$ cat src/rtl/sb_arb_pkg.sv
// Shared types and helpers for the switchboard stream arbiter.
//   arb_state_e : arbiter FSM states (IDLE = free to arbitrate, LOCKED = packet in flight)
//   SB_DESTW    : default width of the switchboard dest field
//   next_ptr    : round-robin pointer advance with explicit wrap at n-1
package sb_arb_pkg;

    typedef enum logic [0:0] {
        IDLE,
        LOCKED
    } arb_state_e;

    localparam int unsigned SB_DESTW = 32;

    // Explicit compare against n-1 so non-power-of-two N wraps correctly.
    function automatic int unsigned next_ptr(input int unsigned ptr, input int unsigned n);
        return (ptr == n - 32'd1) ? 32'd0 : ptr + 32'd1;
    endfunction

endpackage

$ cat src/rtl/sb_rr_pick.sv
// Combinational round-robin picker.
// Finds the first asserted request searching cyclically upward from ptr_i.
//   req_i        : request vector, one bit per input
//   ptr_i        : index with highest priority this cycle
//   gnt_onehot_o : one-hot grant (all zero when nothing requests)
//   gnt_idx_o    : binary index of the grant (0 when nothing requests)
//   any_o        : at least one request present
module sb_rr_pick #(
    parameter int unsigned N = 4,
    localparam int unsigned IW = $clog2(N)
) (
    input  logic [N-1:0]  req_i,
    input  logic [IW-1:0] ptr_i,
    output logic [N-1:0]  gnt_onehot_o,
    output logic [IW-1:0] gnt_idx_o,
    output logic          any_o
);

    logic [2*N-1:0] req_dbl;
    logic [N-1:0]   req_win;
    int unsigned    sum;

    always_comb begin
        // Doubling the vector lets a plain shift act as a rotate by ptr_i.
        req_dbl   = {req_i, req_i};
        req_win   = N'(req_dbl >> ptr_i);
        any_o     = |req_i;
        gnt_idx_o = '0;
        sum       = 32'd0;
        // Walk downward so the lowest rotated position (highest priority) wins.
        for (int i = N - 1; i >= 0; i--) begin
            if (req_win[i]) begin
                sum = 32'(ptr_i) + 32'(i);
                if (sum >= N) begin
                    sum = sum - N;
                end
                gnt_idx_o = IW'(sum);
            end
        end
        gnt_onehot_o = any_o ? (N'(1) << gnt_idx_o) : '0;
    end

endmodule

$ cat src/rtl/sb_stream_arbiter.sv
// Round-robin, packet-atomic arbiter merging N switchboard streams into one
// registered output stream. A grant is held from a packet's first beat to its
// last beat; between packets the next owner is picked cyclically from rr_ptr.
//   clk, rst              : clock, asynchronous active-high reset
//   in_data/dest/last     : per-input beat fields, input i at [i*W +: W]
//   in_valid / in_ready   : per-input handshake
//   out_data/dest/last    : registered output beat
//   out_valid / out_ready : output handshake
//   grant_idx             : input currently (or most recently) owning the output
//   busy                  : high while a multi-beat packet is in flight
// Optional: define SB_ARB_PKT_STATS_EN to add pkt_count (N x 32-bit per-input
// packet counters, wrapping).
module sb_stream_arbiter
    import sb_arb_pkg::*;
#(
    parameter int unsigned N     = 4,
    parameter int unsigned DW    = 256,
    parameter int unsigned DESTW = SB_DESTW,
    localparam int unsigned IW   = $clog2(N)
) (
    input  logic               clk,
    input  logic               rst,
    input  logic [N*DW-1:0]    in_data,
    input  logic [N*DESTW-1:0] in_dest,
    input  logic [N-1:0]       in_last,
    input  logic [N-1:0]       in_valid,
    output logic [N-1:0]       in_ready,
    output logic [DW-1:0]      out_data,
    output logic [DESTW-1:0]   out_dest,
    output logic               out_last,
    output logic               out_valid,
    input  logic               out_ready,
    output logic [IW-1:0]      grant_idx,
    output logic               busy
`ifdef SB_ARB_PKT_STATS_EN
    ,
    output logic [N*32-1:0]    pkt_count
`endif
);

    arb_state_e        state_q;
    logic [IW-1:0]     rr_ptr_q;
    logic [IW-1:0]     grant_q;
    logic              busy_q;

    logic [DW-1:0]     out_data_q;
    logic [DESTW-1:0]  out_dest_q;
    logic              out_last_q;
    logic              out_valid_q;

    logic [N-1:0]      pick_onehot;
    logic [IW-1:0]     pick_idx;
    logic              pick_any;

    logic              ld;
    logic              sel_valid;
    logic              accept;
    logic              sel_last;
    logic [IW-1:0]     sel_idx;

    sb_rr_pick #(
        .N (N)
    ) u_pick (
        .req_i        (in_valid),
        .ptr_i        (rr_ptr_q),
        .gnt_onehot_o (pick_onehot),
        .gnt_idx_o    (pick_idx),
        .any_o        (pick_any)
    );

    always_comb begin
        ld = !out_valid_q || out_ready;
        if (state_q == LOCKED) begin
            sel_idx   = grant_q;
            sel_valid = in_valid[grant_q];
        end else begin
            sel_idx   = pick_idx;
            sel_valid = pick_any;
        end
        sel_last = in_last[sel_idx];
        accept   = sel_valid && ld && !rst;

        // While locked the owner is offered ready even through gaps in its valid.
        in_ready = '0;
        if (ld && !rst) begin
            in_ready = (state_q == LOCKED) ? (N'(1) << grant_q) : pick_onehot;
        end
    end

    always_ff @(posedge clk or posedge rst) begin
        if (rst) begin
            state_q  <= IDLE;
            rr_ptr_q <= '0;
            grant_q  <= '0;
            busy_q   <= 1'b0;
        end else if (accept) begin
            if (state_q == IDLE) begin
                grant_q <= pick_idx;
                if (sel_last) begin
                    rr_ptr_q <= IW'(next_ptr(32'(pick_idx), N));
                end else begin
                    state_q <= LOCKED;
                    busy_q  <= 1'b1;
                end
            end else if (sel_last) begin
                state_q  <= IDLE;
                busy_q   <= 1'b0;
                rr_ptr_q <= IW'(next_ptr(32'(grant_q), N));
            end
        end
    end

    always_ff @(posedge clk or posedge rst) begin
        if (rst) begin
            out_data_q  <= '0;
            out_dest_q  <= '0;
            out_last_q  <= 1'b0;
            out_valid_q <= 1'b0;
        end else if (accept) begin
            out_data_q  <= in_data[sel_idx*DW +: DW];
            out_dest_q  <= in_dest[sel_idx*DESTW +: DESTW];
            out_last_q  <= sel_last;
            out_valid_q <= 1'b1;
        end else if (out_ready) begin
            out_valid_q <= 1'b0;
        end
    end

    assign out_data  = out_data_q;
    assign out_dest  = out_dest_q;
    assign out_last  = out_last_q;
    assign out_valid = out_valid_q;
    assign grant_idx = grant_q;
    assign busy      = busy_q;

`ifdef SB_ARB_PKT_STATS_EN
    logic [31:0] cnt_q [N];

    always_ff @(posedge clk or posedge rst) begin
        if (rst) begin
            for (int i = 0; i < N; i++) begin
                cnt_q[i] <= 32'd0;
            end
        end else if (accept && sel_last) begin
            cnt_q[sel_idx] <= cnt_q[sel_idx] + 32'd1;
        end
    end

    always_comb begin
        pkt_count = '0;
        for (int i = 0; i < N; i++) begin
            pkt_count[i*32 +: 32] = cnt_q[i];
        end
    end
`endif

endmodule

$ cat config.mk
export PLATFORM = asap7
export DESIGN_NAME = sb_stream_arbiter
export DESIGN_NICKNAME = d
export VERILOG_FILES = /design/src/rtl/sb_arb_pkg.sv /design/src/rtl/sb_rr_pick.sv /design/src/rtl/sb_stream_arbiter.sv
export SDC_FILE = /design/constraint.sdc
export NUM_CORES = 1
export LEC_CHECK = 0
export BUFFER_PORTS_ARGS = -buffer_cell BUFx2_ASAP7_75t_R
export CAP_MARGIN = 25
export CELL_PAD_IN_SITES_DETAIL_PLACEMENT = 1
export CELL_PAD_IN_SITES_GLOBAL_PLACEMENT = 2
export CORE_AREA = 1.5 1.5 48.3 48.5
export CORNER = WC
export CTS_BUF_LIST = BUFx4_ASAP7_75t_R BUFx8_ASAP7_75t_R
export CTS_CLUSTER_SIZE = 12
export DETAILED_ROUTE_END_ITERATION = 16
export DIE_AREA = 0 0 49.8 50
export PLACE_DENSITY_LB_ADDON = 0.1
export SETUP_SLACK_MARGIN = 30.0
export SYNTH_ARGS = -nofsm -noshare
export SYNTH_HDL_FRONTEND = slang
export SYNTH_SLANG_ARGS = --single-unit
$ cat constraint.sdc
# times in ps, capacitances in fF
create_clock -name clk -period 3760 [get_ports clk]
set_clock_uncertainty 15 [all_clocks]
set_input_delay 188 -clock clk [delete_from_list [all_inputs] [get_ports clk]]
set_output_delay 188 -clock clk [all_outputs]
set_load 0.5 [all_outputs]
Yosys cells after proc, flatten, opt, wreduce, memory -nomap -nowiden. Index checks and enable logic that the tools add are counted.

Add/sub/neg operators: 9. $lt $le $gt $ge: 6. Equal/unequal tests: 4. Shift-type cells: 5. Multiplexer cells: 28. Reduce and logical (&&, ||, !) cells: 10.

Operators by type and width (number): $shiftx A1024 B11 Y256 (1); $shiftx A128 B8 Y32 (1); $mux W2 (14); $mux W4 (3); $ge A3 B3 Y1 const B (3); $mux W1 (9); $shl A1 B2 Y4 const A (2); $shr A8 B2 Y4 (1); $sub A2 B1 Y2 const B (4); $add A2 B2 Y3 const B (2); $lt A2 B3 Y1 const B (2); $add A2 B1 Y2 const B (2); $bmux W1 S2 (2); $eq A2 B2 Y1 const B (2); $reduce_or A4 Y1 (1); $add A2 B1 Y3 const B (1); $ge A2 B3 Y1 const B (1); $logic_and A1 B1 Y1 (3); $reduce_and A3 Y1 (1); $logic_not A1 Y1 (2); $ne A2 B1 Y1 const B (1); $ne A2 B2 Y1 const B (1); $reduce_and A2 Y1 (1); $reduce_bool A2 Y1 (1); $logic_or A1 B1 Y1 (1).

Flip-flop bits (word level): 296. Input bits: 1163. Output and inout bits: 297. Logic and storage cells: 70.

Longest topological paths before layout. Gate-level depths: netlist of run 1.

Depth in word-level cells: 12. Depth in mapped cells: 10. Depth with buffers taken out: 6.

By module. Synthesis of run 1 repeated with hierarchy kept, for this count alone.

Cells, all modules: 3057. Area, all modules: 358.435 um^2.

By module, submodules not included: sb_stream_arbiter (instances 1, cells an instance 3021, area an instance 354.484 um^2); sb_rr_pick (instances 1, cells an instance 36, area an instance 3.951 um^2).

Worst setup path after synthesis of run 1. No wires, ideal clock.

Path type: input port to flip-flop. From: input port rst. To: register out_data_q[192] (netlist: out_data[192]). Arrival time: 2166.6 ps. Data required time: 3709.2 ps. Path slack: 1542.6 ps. Cell stages on the path: 7. Path buffers: 3. Cell sequence: INVx1 > OA21x2 > BUFx2 > AND3x1 > BUFx2 > BUFx2 > AO221x1.

Cells in the longest elaborated chain, start to end: 2.

RTL lines: start, declared (RTL line sb_stream_arbiter.sv:22) `input logic rst,`; $logic_not A1 Y1 (no line); $logic_and A1 B1 Y1 (RTL line sb_stream_arbiter.sv:81) `accept = sel_valid && ld && !rst;`; end signal, assigned (RTL line sb_stream_arbiter.sv:120) `out_data_q <= in_data[sel_idx*DW +: DW];`; end, declared (RTL line sb_stream_arbiter.sv:46) `logic [DW-1:0] out_data_q;`.

No other way between the ends. A chain may end at the register's enable or synchronous reset.

Worst setup path in the final report of run 1.
From: register state_q. To: register out_data_q[138] (netlist: out_data[138]).

Cells in the longest elaborated chain, start to end: 3. Elaborated cells on any way between the ends: 5. Those cells by class: shift: 1; mux: 2; reduce/logical: 2.

RTL lines: start, declared (RTL line sb_stream_arbiter.sv:41) `arb_state_e state_q;`; start signal, assigned (RTL line sb_stream_arbiter.sv:92) `state_q <= IDLE;`; start signal, assigned (RTL line sb_stream_arbiter.sv:102) `state_q <= LOCKED;`; start signal, assigned (RTL line sb_stream_arbiter.sv:106) `state_q <= IDLE;`; parallel branches: the longest is 3 deep, another holds $shiftx A1024 B11 Y256.

Parallel ways; which one is timed is not known.

==> results of run 1 <==
worst register-to-register path, stage delays in order, from the launching register on:
cell and delay, ps:
DFFASRHQNx1 144, INVx1 102, NAND2x1 44, OA221x2 72
NAND2x1 87, BUFx5 110, BUFx5 178, BUFx3 198
AO222x2 101
per-layer routing:
layer	share of wire [%]	wire length, um
M2	34	7044
M3	35	7327
M4	15	3009
M5	16	3357
M6	0	0
M7	0	0
flip-flops by register name, summed over array words and instances, names as in the netlist:
| signal | cells |
|---|---|
| rr_ptr_q | 2 |
| state_q | 1 |
| out_valid | 1 |
| grant_idx | 2 |
| out_dest | 32 |
| out_last | 1 |
| busy | 1 |
| out_data | 256 |
final cells by class:
type,instances,share of cell area (%)
multi-input cells,1628,37.96
flip-flops and latches,296,25.40
repair buffers,1501,25.10
inverters,302,3.003
tie cells,296,2.930
well taps,433,2.858
clock buffers,74,2.666
clock inverters,6,0.09570
power by group:
part           internal, uW  switching (uW)
logic                   224             211
clock network          46.9            32.8
registers               122            10.6
worst paths after layout:
kind,end,slack (ps)
max,out_data[138]$_DFFE_PP0P_,2674
min,out_valid$_DFFE_PP0P_,63
max reg2reg,out_data[138]$_DFFE_PP0P_,2674
min reg2reg,out_last$_DFFE_PP0P_,83
max in group asynchronous,out_dest[27]$_DFFE_PP0P_,3189
min in group asynchronous,out_data[239]$_DFFE_PP0P_,66
synth_stat cells (all sizes together):
master,instances,area share (%)
OA211,3,0.11
BUF,229,5.6
AND3,11,0.31
AOI21,2,0.075
XNOR2,1,0.052
XOR2,1,0.052
OR4,1,0.033
AO221,119,5.6
AOI22,3,0.14
AOI221,3,0.20
OA21,122,4.0
NAND2,6,0.17
AO22,2,0.085
AO32,3,0.11
NOR2,1,0.028
OA221,1,0.075
AND2,701,20
NAND3,1,0.052
AO21,467,13
OAI21,2,0.075
TIEHI,1,0.014
INV,302,4.3
DFFASRHQN,296,36
AND4,1,0.033
OR2,3,0.085
AO222,174,9.8
logic make-up after synthesis:
| logic type | synth area share [%] |
|---|---|
| compound gates | 33.44 |
| flops | 36.15 |
| xor+xnor | 0.1033 |
| simple gates | 20.46 |
| other cells | 0.01409 |
| buf+inv | 9.830 |
through the flow:
stage                     setup WS [ps]  hold slack (ps)  cell area, sq um  util, %
after floorplan                    1543            64.88             323.3        -
after global routing               2600            48.29             441.8    20.23
after CTS                          2749            44.21             441.5    20.21
final                              2674            63.31             441.8    20.23
after detailed placement           2729            95.55             429.3    19.65
after global placement             2696            95.66             429.3    19.65
==> results.sh, run 1 <==
export IMPL_synth_area_per_cell_sq_um=0.1264
export IMPL_cts_sinks=296
export IMPL_fin_setup_tns_ps=0
export IMPL_grt_m2_usage_pct=17.94
export IMPL_clk_latency_ps=136
export IMPL_die_height_um=50
export IMPL_seqCellArea_sq_um=112.2
export IMPL_dr_pass1_iters=4
export IMPL_postCtsSetupBuffers=0
export IMPL_grt_util_m3_pct=14.49
export IMPL_ys_types=30
export IMPL_cp_arrival_ps=1172
export IMPL_num_rows=173
export IMPL_slew_viol_final=0
export IMPL_mostFrequentLayoutCell="BUFx2"
export IMPL_clk_pin_slew_ps=21
export IMPL_grtUsagem4_pct=7.089
export IMPL_netlist_instances=2456
export IMPL_vdd_ir_drop_max_mv=0.4929
export IMPL_antenna_cells=0
export IMPL_cts_inserted_buffers=49
export IMPL_finalCritPeriodShare_pct=28.88
export IMPL_worstReg2RegStart="state_q$_DFFE_PP0P_"
export IMPL_crit_buf_inv=4
export IMPL_gp_congestion=0.5712
export IMPL_ios=1460
export IMPL_finalSetupViolCount=0
export IMPL_stdcell_count=4536
export IMPL_cts_resized=0
export IMPL_placed_cells=4455
export IMPL_critPathLaunchType="flop"
export IMPL_powerDensity_nw_per_um2=1476
export IMPL_crit_chain="INVx1, NAND2x1, OA221x2, NAND2x1, BUFx5, BUFx5, BUFx3, AO222x2"
export IMPL_cts_max_level=2
export IMPL_grt_busiest_layer="M2"
export IMPL_reg2reg_depth=8
export IMPL_critPathSlowestCell="DFFASRHQNx1"
export IMPL_multi_input_area_sq_um=167.7
export IMPL_grt_max_degree=95
export IMPL_start_util_pct=14.21
export IMPL_path_delay_family="buffers and inverters"
export IMPL_ctsHoldBuffers=0
export IMPL_wl_per_cell_um=4.572
export IMPL_grt_usage_pct=9.543
export IMPL_rsz0062_at_grt="false"
export IMPL_required_ps=3846
export IMPL_max_cap_violations=0
export IMPL_drive_above_1_share_pct=63.17
export IMPL_grt_overflow_total=0
export IMPL_cts_tree="done"
export IMPL_vias=32352
export IMPL_fmax_ghz=0.9210
export IMPL_worstHoldPathCells=2
export IMPL_numPortBuffers=1459
export IMPL_grt_pass1_wl_mm=26.58
export IMPL_worst_pin_slew_ps=300.7
export IMPL_status="complete, no violations"
export IMPL_yosysSeqAreaShare_pct=36.15
export IMPL_root_buffer="BUFx8"
export IMPL_yosys_register_bits=296
export IMPL_holdCritStartpoint="out_ready"
export IMPL_via_per_inst=7.132
export IMPL_synth_cell_area_sq_um=310.4
export IMPL_filler_cell_count=11222
export IMPL_clk_path_buf_depth=3
export IMPL_die_w_um=49.80
export IMPL_drc=0
export IMPL_period_minus_slack_ps=1086
export IMPL_dieArea_sq_um=2490
export IMPL_final_antenna_net_count=0
export IMPL_synth_warnings=1
export IMPL_drt_iter0_markers=585
export IMPL_crit_start="state_q$_DFFE_PP0P_"
export IMPL_critPathKind="flop to flop"
export IMPL_final_cell_mix="BUFx2, AND2x2, AO21x1"
export IMPL_coreArea_sq_um=2184
export IMPL_finalHoldViolCount=0
export IMPL_critical_path_cell_count=8
export IMPL_dp_hpwl_mm=16.63
export IMPL_drt_wl_total_mm=20.74
export IMPL_end_kind="flop"
export IMPL_p_leak_uw=4.747
export IMPL_hp_class="primary input to flop"
export IMPL_grt_pass1_vias=30812
export IMPL_fin_nets=5237
export IMPL_power_uw=652.2
export IMPL_slowest_delay_ps=144
export IMPL_area_growth_pct=42.33
export IMPL_crit_path_max_fanout=68
export IMPL_relSlewSlack_pct=6.038
Note: power is estimated with default switching activity, not from simulation.
==> run 2: changes to the inputs <==
--- a/config.mk
+++ b/config.mk
@@ -5,16 +5,17 @@
 export SDC_FILE = /design/constraint.sdc
 export NUM_CORES = 1
 export LEC_CHECK = 0
+export ABC_AREA = 1
 export BUFFER_PORTS_ARGS = -buffer_cell BUFx2_ASAP7_75t_R
 export CAP_MARGIN = 25
 export CELL_PAD_IN_SITES_DETAIL_PLACEMENT = 1
 export CELL_PAD_IN_SITES_GLOBAL_PLACEMENT = 2
-export CORE_AREA = 1.5 1.5 48.3 48.5
+export CORE_AREA = 1.5 1.5 48.7 48.9
 export CORNER = WC
 export CTS_BUF_LIST = BUFx4_ASAP7_75t_R BUFx8_ASAP7_75t_R
 export CTS_CLUSTER_SIZE = 12
 export DETAILED_ROUTE_END_ITERATION = 16
-export DIE_AREA = 0 0 49.8 50
+export DIE_AREA = 0 0 50.2 50.4
 export PLACE_DENSITY_LB_ADDON = 0.1
 export SETUP_SLACK_MARGIN = 30.0
 export SYNTH_ARGS = -nofsm -noshare
==> constraint.sdc (replaced) <==
# times in ps, capacitances in fF
create_clock -name clk -period 1130 [get_ports clk]
set_clock_uncertainty 15 [all_clocks]
set_input_delay 56.5 -clock clk [delete_from_list [all_inputs] [get_ports clk]]
set_output_delay 56.5 -clock clk [all_outputs]
set_load 0.5 [all_outputs]
==> run 2 against run 1 <==
Net effect:
- register-to-register slack got worse by 2600 ps
- synthesized cell count increased by 23%
- routed wire length is 25% higher
- final cell count increased by 54%
- critical endpoint is now out_data[18]$_DFFE_PP0P_
- largest power group unchanged
==> results.sh, run 2 <==
export IMPL_largest_reg_flops=256
export IMPL_fmax_ghz=0.9509
export IMPL_coreArea_sq_um=2227
export IMPL_ys_types=29
export IMPL_root_buffer="BUFx8"
export IMPL_die_w_um=50.20
export IMPL_dp_hpwl_mm=20.19
export IMPL_yosysSeqAreaShare_pct=30.84
export IMPL_num_rows=175
export IMPL_p_leak_uw=7.039
export IMPL_synth_common_cells="OAI21x1, AO21x1, INVx1"
export IMPL_route_m3_wl_mm=11.00
export IMPL_grt_max_degree=88
export IMPL_finalSetupViolCount=0
export IMPL_postCtsSetupBuffers=0
export IMPL_antenna_cells=0
export IMPL_rsz0062_at_grt="false"
export IMPL_final_antenna_net_count=0
export IMPL_fin_setup_tns_ps=0
export IMPL_dieArea_sq_um=2530
export IMPL_vias=46361
export IMPL_synth_flop_cell="DFFASRHQNx1"
export IMPL_fin_nets=7655
export IMPL_drive_above_1_share_pct=59.26
export IMPL_wl_m4_mm=3.293
export IMPL_period_minus_slack_ps=1052
export IMPL_worst_pin_slew_ps=287.9
export IMPL_powerDensity_nw_per_um2=5287
export IMPL_vdd_ir_drop_max_mv=1.504
export IMPL_relSlewSlack_pct=10.02
export IMPL_synth_cell_area_sq_um=363.9
export IMPL_seqCellArea_sq_um=112.2
export IMPL_wl_per_cell_um=3.707
export IMPL_ios=1460
export IMPL_area_growth_pct=73.75
export IMPL_cts_max_level=2
export IMPL_required_ps=1220
export IMPL_multi_input_area_sq_um=209.4
export IMPL_filler_cell_count=13925
export IMPL_end_kind="flop"
export IMPL_numPortBuffers=1459
export IMPL_start_util_pct=16.34
export IMPL_critPathKind="flop to flop"
export IMPL_clk_path_buf_depth=3
export IMPL_grt_overflow_total=0
export IMPL_cts_sinks=296
export IMPL_mostFrequentLayoutCell="BUFx2"
export IMPL_slew_viol_final=0
export IMPL_async_flop_share_pct=100.0
export IMPL_synth_area_per_cell_sq_um=0.1201
export IMPL_drt_m2_wl_mm=9.212
export IMPL_grt_usage_pct=11.60
export IMPL_synth_warnings=1
export IMPL_yosys_area_top_type="DFFASRHQNx1"
export IMPL_yosys_register_bits=296
export IMPL_final_util_pct=28.38
export IMPL_clk_latency_ps=137
export IMPL_drt_iter0_markers=554
export IMPL_final_cell_mix="BUFx2, OAI21x1, AO21x1"
export IMPL_drc=0
export IMPL_cts_tree="done"
export IMPL_status="complete, no violations"
export IMPL_synth_most_common_cell="OAI21x1"
export IMPL_ctsHoldBuffers=1019
export IMPL_die_height_um=50.40
export IMPL_gp_congestion=0.5866
export IMPL_crit_path_max_fanout=64
export IMPL_clk_pin_slew_ps=20
export IMPL_cp_arrival_ps=1141
export IMPL_stdcell_area_sq_um=632.2
export IMPL_netlist_instances=3030
export IMPL_via_per_inst=6.653
export IMPL_finalHoldViolCount=0
export IMPL_yosys_top_cells_area="DFFASRHQNx1, OAI21x1, AO21x1"
export IMPL_cts_inserted_buffers=49
export IMPL_max_cap_violations=0
export IMPL_dr_pass1_iters=4
export IMPL_drt_wl_total_mm=25.83
export IMPL_grt_pass1_vias=39831
export IMPL_whs_ps=14.22
export IMPL_hp_class="primary input to flop"
export IMPL_synth_top_area_share_pct=30.84
export IMPL_grt_pass1_wl_mm=33.25
export IMPL_finalCritPeriodShare_pct=93.06
export IMPL_dpl_cell_area_sq_um=480.7
export IMPL_critPathLaunchType="flop"
## run 2: per-layer routing
| layer | part of all wire (%) | up-vias | GRT usage [%] |
|---|---|---|---|
| M1 | - | 16991 | - |
| M3 | 43 | 2707 | 20.32 |
| M5 | 9.0 | 6 | 6.980 |
| M4 | 13 | 936 | 8.215 |
| M7 | 0 | - | 0 |
| M2 | 36 | 25721 | 22.31 |
| M6 | 0 | 0 | 0 |
## run 2: kinds of logic after synthesis
family | count (synthesis) | synth area share, %
DFF | 296 | 30.84
other | 1 | 0.01202
and+or+nand+nor | 198 | 4.920
buffers and inverters | 726 | 11.61
xor gates and xnor gates | 1 | 0.04408
AOI/OAI and AO/OA | 1808 | 52.57
## run 2: per-stage QoR
step	std cells	total power (uW)	setup slack (ps)
after floorplan	3325	1942	350.7
after global placement	5000	2464	196.3
after detailed placement	5000	2465	196.0
after CTS	6108	3094	134.3
after global routing	6968	3525	34.05
final	6968	3343	78.41
## run 2: critical path, cell delays in order (launching register included)
cell	delay, ps
DFFASRHQNx1	191
NOR2x1	75
OAI21x1	62
NAND2x1	42
INVx1	25
AOI21x1	24
OAI21x1	41
BUFx5	93
BUFx5	115
AO21x1	59
OAI21x1	21
BUFx2	44
OAI21x1	18
BUFx2	35
AO21x1	22
BUFx2	27
## run 2: path summary, 6_finish.rpt
check	cells after the start	from	slack, ps	to
worst max-delay path	15	rr_ptr_q[0]$_DFFE_PP0P_	78	out_data[18]$_DFFE_PP0P_
worst min-delay path	6	in_data[924]	14	out_data[156]$_DFFE_PP0P_
min in group asynchronous	5	rst	32	out_data[167]$_DFFE_PP0P_
worst max register to register	15	rr_ptr_q[0]$_DFFE_PP0P_	78	out_data[18]$_DFFE_PP0P_
max in group asynchronous	6	rst	810	out_data[12]$_DFFE_PP0P_
worst min register to register	2	out_valid$_DFFE_PP0P_	93	out_valid$_DFFE_PP0P_
## run 2: layout make-up
| cell class | count | area share [%] |
|---|---|---|
| Timing Repair Buffer | 3411 | 39.87 |
| Multi-Input combinational cell | 2007 | 33.12 |
| Sequential cell | 296 | 17.75 |
| Inverter | 431 | 3.067 |
| Clock buffer | 81 | 2.057 |
| Tie cell | 296 | 2.048 |
| Tap cell | 438 | 2.020 |
| Clock inverter | 8 | 0.07841 |
## run 2: power breakdown
part / switching, uW / internal (uW) / leakage (uW) / total [uW]
clock: 115 / 172 / 0.247 / 287
sequential: 66.6 / 423 / 0.686 / 491
combinational: 1260 / 1300 / 6.11 / 2560
==> run 3: changes to the inputs <==
--- a/config.mk
+++ b/config.mk
@@ -10,12 +10,12 @@
 export CAP_MARGIN = 25
 export CELL_PAD_IN_SITES_DETAIL_PLACEMENT = 1
 export CELL_PAD_IN_SITES_GLOBAL_PLACEMENT = 2
-export CORE_AREA = 1.5 1.5 48.7 48.9
+export CORE_AREA = 0.8 0.8 49.2 49.4
 export CORNER = WC
 export CTS_BUF_LIST = BUFx4_ASAP7_75t_R BUFx8_ASAP7_75t_R
 export CTS_CLUSTER_SIZE = 12
 export DETAILED_ROUTE_END_ITERATION = 16
-export DIE_AREA = 0 0 50.2 50.4
+export DIE_AREA = 0 0 50 50.2
 export PLACE_DENSITY_LB_ADDON = 0.1
 export SETUP_SLACK_MARGIN = 30.0
 export SYNTH_ARGS = -nofsm -noshare
==> constraint.sdc (replaced) <==
# times in ps, capacitances in fF
create_clock -name clk -period 1290 [get_ports clk]
set_clock_uncertainty 15 [all_clocks]
set_input_delay 64.5 -clock clk [delete_from_list [all_inputs] [get_ports clk]]
set_output_delay 64.5 -clock clk [all_outputs]
set_load 0.5 [all_outputs]
==> run 3 against run 2 <==
Net effect:
- worst setup slack better by 76 ps
- final cell count shrank 1.9%
- core utilization shrank 1.8 points
- register-to-register slack better by 76 ps
- global-route usage decreased by 0.24 points
- power shrank 15%
- non-clock buffer count down 138
- clock power down 15%
- worst hold slack got worse by 4.6 ps
- critical path depth rose by 1
- critical endpoint is now out_data[118]$_DFFE_PP0P_
==> results.sh, run 3 (synthesis gave the netlist of run 2 again) <==
export IMPL_coreArea_sq_um=2338
export IMPL_period_minus_slack_ps=1135
export IMPL_relSlewSlack_pct=8.638
export IMPL_reg2reg_depth=16
export IMPL_max_cap_violations=0
export IMPL_status="complete, no violations"
export IMPL_crit_chain="NOR2x1, OAI21x1, NAND2x1, INVx1, AOI21x1, OAI21x1, BUFx5, BUFx3, BUFx3, AO21x1, OAI21x1, BUFx2, OAI21x1, BUFx2, AO21x1, BUFx2"
export IMPL_drt_iter0_markers=560
export IMPL_fin_setup_tns_ps=0
export IMPL_stdcell_count=6835
export IMPL_ios=1460
export IMPL_hp_class="primary input to flop"
export IMPL_worst_pin_slew_ps=292.4
export IMPL_final_antenna_net_count=0
export IMPL_numPortBuffers=1459
export IMPL_cts_inserted_buffers=51
export IMPL_dieArea_sq_um=2510
export IMPL_r2r_slack_ps=155
export IMPL_gp_congestion=0.5840
export IMPL_finalSetupViolCount=0
export IMPL_worstReg2RegStart="rr_ptr_q[0]$_DFFE_PP0P_"
export IMPL_root_buffer="BUFx8"
export IMPL_clk_latency_ps=137
export IMPL_vdd_ir_drop_max_mv=1.568
export IMPL_rsz0062_at_grt="false"
export IMPL_drt_wl_total_mm=24.91
export IMPL_clk_pin_slew_ps=21
export IMPL_dpl_cell_area_sq_um=480.4
export IMPL_critPathMostFrequentCell="OAI21x1"
export IMPL_cts_max_level=2
export IMPL_dr_pass1_iters=4
export IMPL_drive_above_1_share_pct=58.35
export IMPL_fin_nets=7519
export IMPL_worstHoldPathCells=5
export IMPL_cts_sinks=296
export IMPL_cts_resized=0
export IMPL_vias=45367
export IMPL_final_cell_mix="BUFx2, OAI21x1, AO21x1"
export IMPL_p_leak_uw=6.833
export IMPL_stdcell_area_sq_um=620.5
export IMPL_powerDensity_nw_per_um2=4587
export IMPL_antenna_cells=0
export IMPL_holdCritStartpoint="in_data[640]"
export IMPL_placed_cells=5006
export IMPL_fmax_ghz=0.8807
export IMPL_end_kind="flop"
export IMPL_die_w_um=50
export IMPL_slowest_delay_ps=191
export IMPL_whs_endpoint="out_data[128]$_DFFE_PP0P_"
export IMPL_finalHoldViolCount=0
export IMPL_regToRegEndpoint="out_data[118]$_DFFE_PP0P_"
export IMPL_slew_viol_final=0
export IMPL_dp_hpwl_mm=19.35
export IMPL_grt_overflow_total=0
export IMPL_num_rows=179
export IMPL_wl_per_cell_um=3.644
export IMPL_crit_path_max_fanout=62
export IMPL_critPathSlowestCell="DFFASRHQNx1"
export IMPL_largest_reg_flops=256
export IMPL_finalCritPeriodShare_pct=88.02
export IMPL_critPathLaunchType="flop"
export IMPL_area_growth_pct=70.52
export IMPL_required_ps=1380
export IMPL_cts_tree="done"
export IMPL_grt_max_degree=81
export IMPL_mostFrequentLayoutCell="BUFx2"
export IMPL_power_uw=2846
export IMPL_start_util_pct=15.56
export IMPL_grt_pass1_wl_mm=32.34
export IMPL_grt_usage_pct=11.36
export IMPL_via_per_inst=6.637
export IMPL_cp_arrival_ps=1225
export IMPL_die_height_um=50.20
export IMPL_clk_path_buf_depth=3
export IMPL_crit_buf_inv=7
export IMPL_drc=0
export IMPL_critPathKind="flop to flop"
export IMPL_path_delay_family="buffers and inverters"
export IMPL_grt_pass1_vias=40157
==> run 3: area by class of cell <==
cell class,instances,area [sq um]
Tie cell,296,12.95
Sequential cell,296,112.2
Timing Repair Buffer,3273,240.6
Inverter,431,19.39
Tap cell,448,13.06
Fill cell,14198,1718
Clock inverter,6,0.4082
Multi-Input combinational cell,2007,209.4
Clock buffer,78,12.48
==> run 3: routing by layer <==
metal  share of wire, %  global-route usage, %  routed length (um)  up-vias
M6                    0                      0                   0        2
M3                   44                  20.65               10870     2662
M1                    -                      -                   -    16712
M4                   13                  7.785                3142      880
M7                0.040                      0                  10        -
M2                   36                  21.99                8964    25107
M5                  7.7                  6.007                1912        4
==> run 3: metrics by stage <==
| stage | worst slack, ps | utilization (%) | hold slack (ps) |
|---|---|---|---|
| 2_1_floorplan | 502.7 | - | 59.12 |
| 3_3_place_gp | 234.6 | 20.54 | 69.20 |
| 3_5_place_dp | 241.1 | 20.54 | 69.50 |
| 4_1_cts | 153.9 | 24.28 | -45.55 |
| 5_1_grt | 101.0 | 26.53 | -0.4808 |
| 6_report | 154.5 | 26.53 | 9.642 |
==> run 3: worst max-delay path by stage <==
stage,from,endpoint,slack (ps),cells after the start
after floorplan,rst,busy$_DFFE_PP0P_,503,1
after global placement,rr_ptr_q[0]$_DFFE_PP0P_,out_data[90]$_DFFE_PP0P_,235,13
after detailed placement,rr_ptr_q[0]$_DFFE_PP0P_,out_data[90]$_DFFE_PP0P_,241,13
after CTS,rr_ptr_q[0]$_DFFE_PP0P_,out_data[70]$_DFFE_PP0P_,154,16
after global routing,rr_ptr_q[0]$_DFFE_PP0P_,out_data[74]$_DFFE_PP0P_,101,16
final,rr_ptr_q[0]$_DFFE_PP0P_,out_data[118]$_DFFE_PP0P_,155,16
==> run 3: power breakdown <==
group / total [uW] / internal [uW] / switching, uW
Clock: 245 / 145 / 99.9
Sequential: 429 / 371 / 57.1
Combinational: 2170 / 1080 / 1080
==> run 3: worst min-delay path, delay by kind of cell <==
family | cells | cell delay [ps]
buffers and inverters | 2 | 51
AO/OA/AOI/OAI | 3 | 69
==> run 3: timing repair <==
item | 4_1_cts | 5_1_grt
setup buffers | 0 | 0
hold buffers | 1022 | 723
hold endpoints to repair | 359 | 289
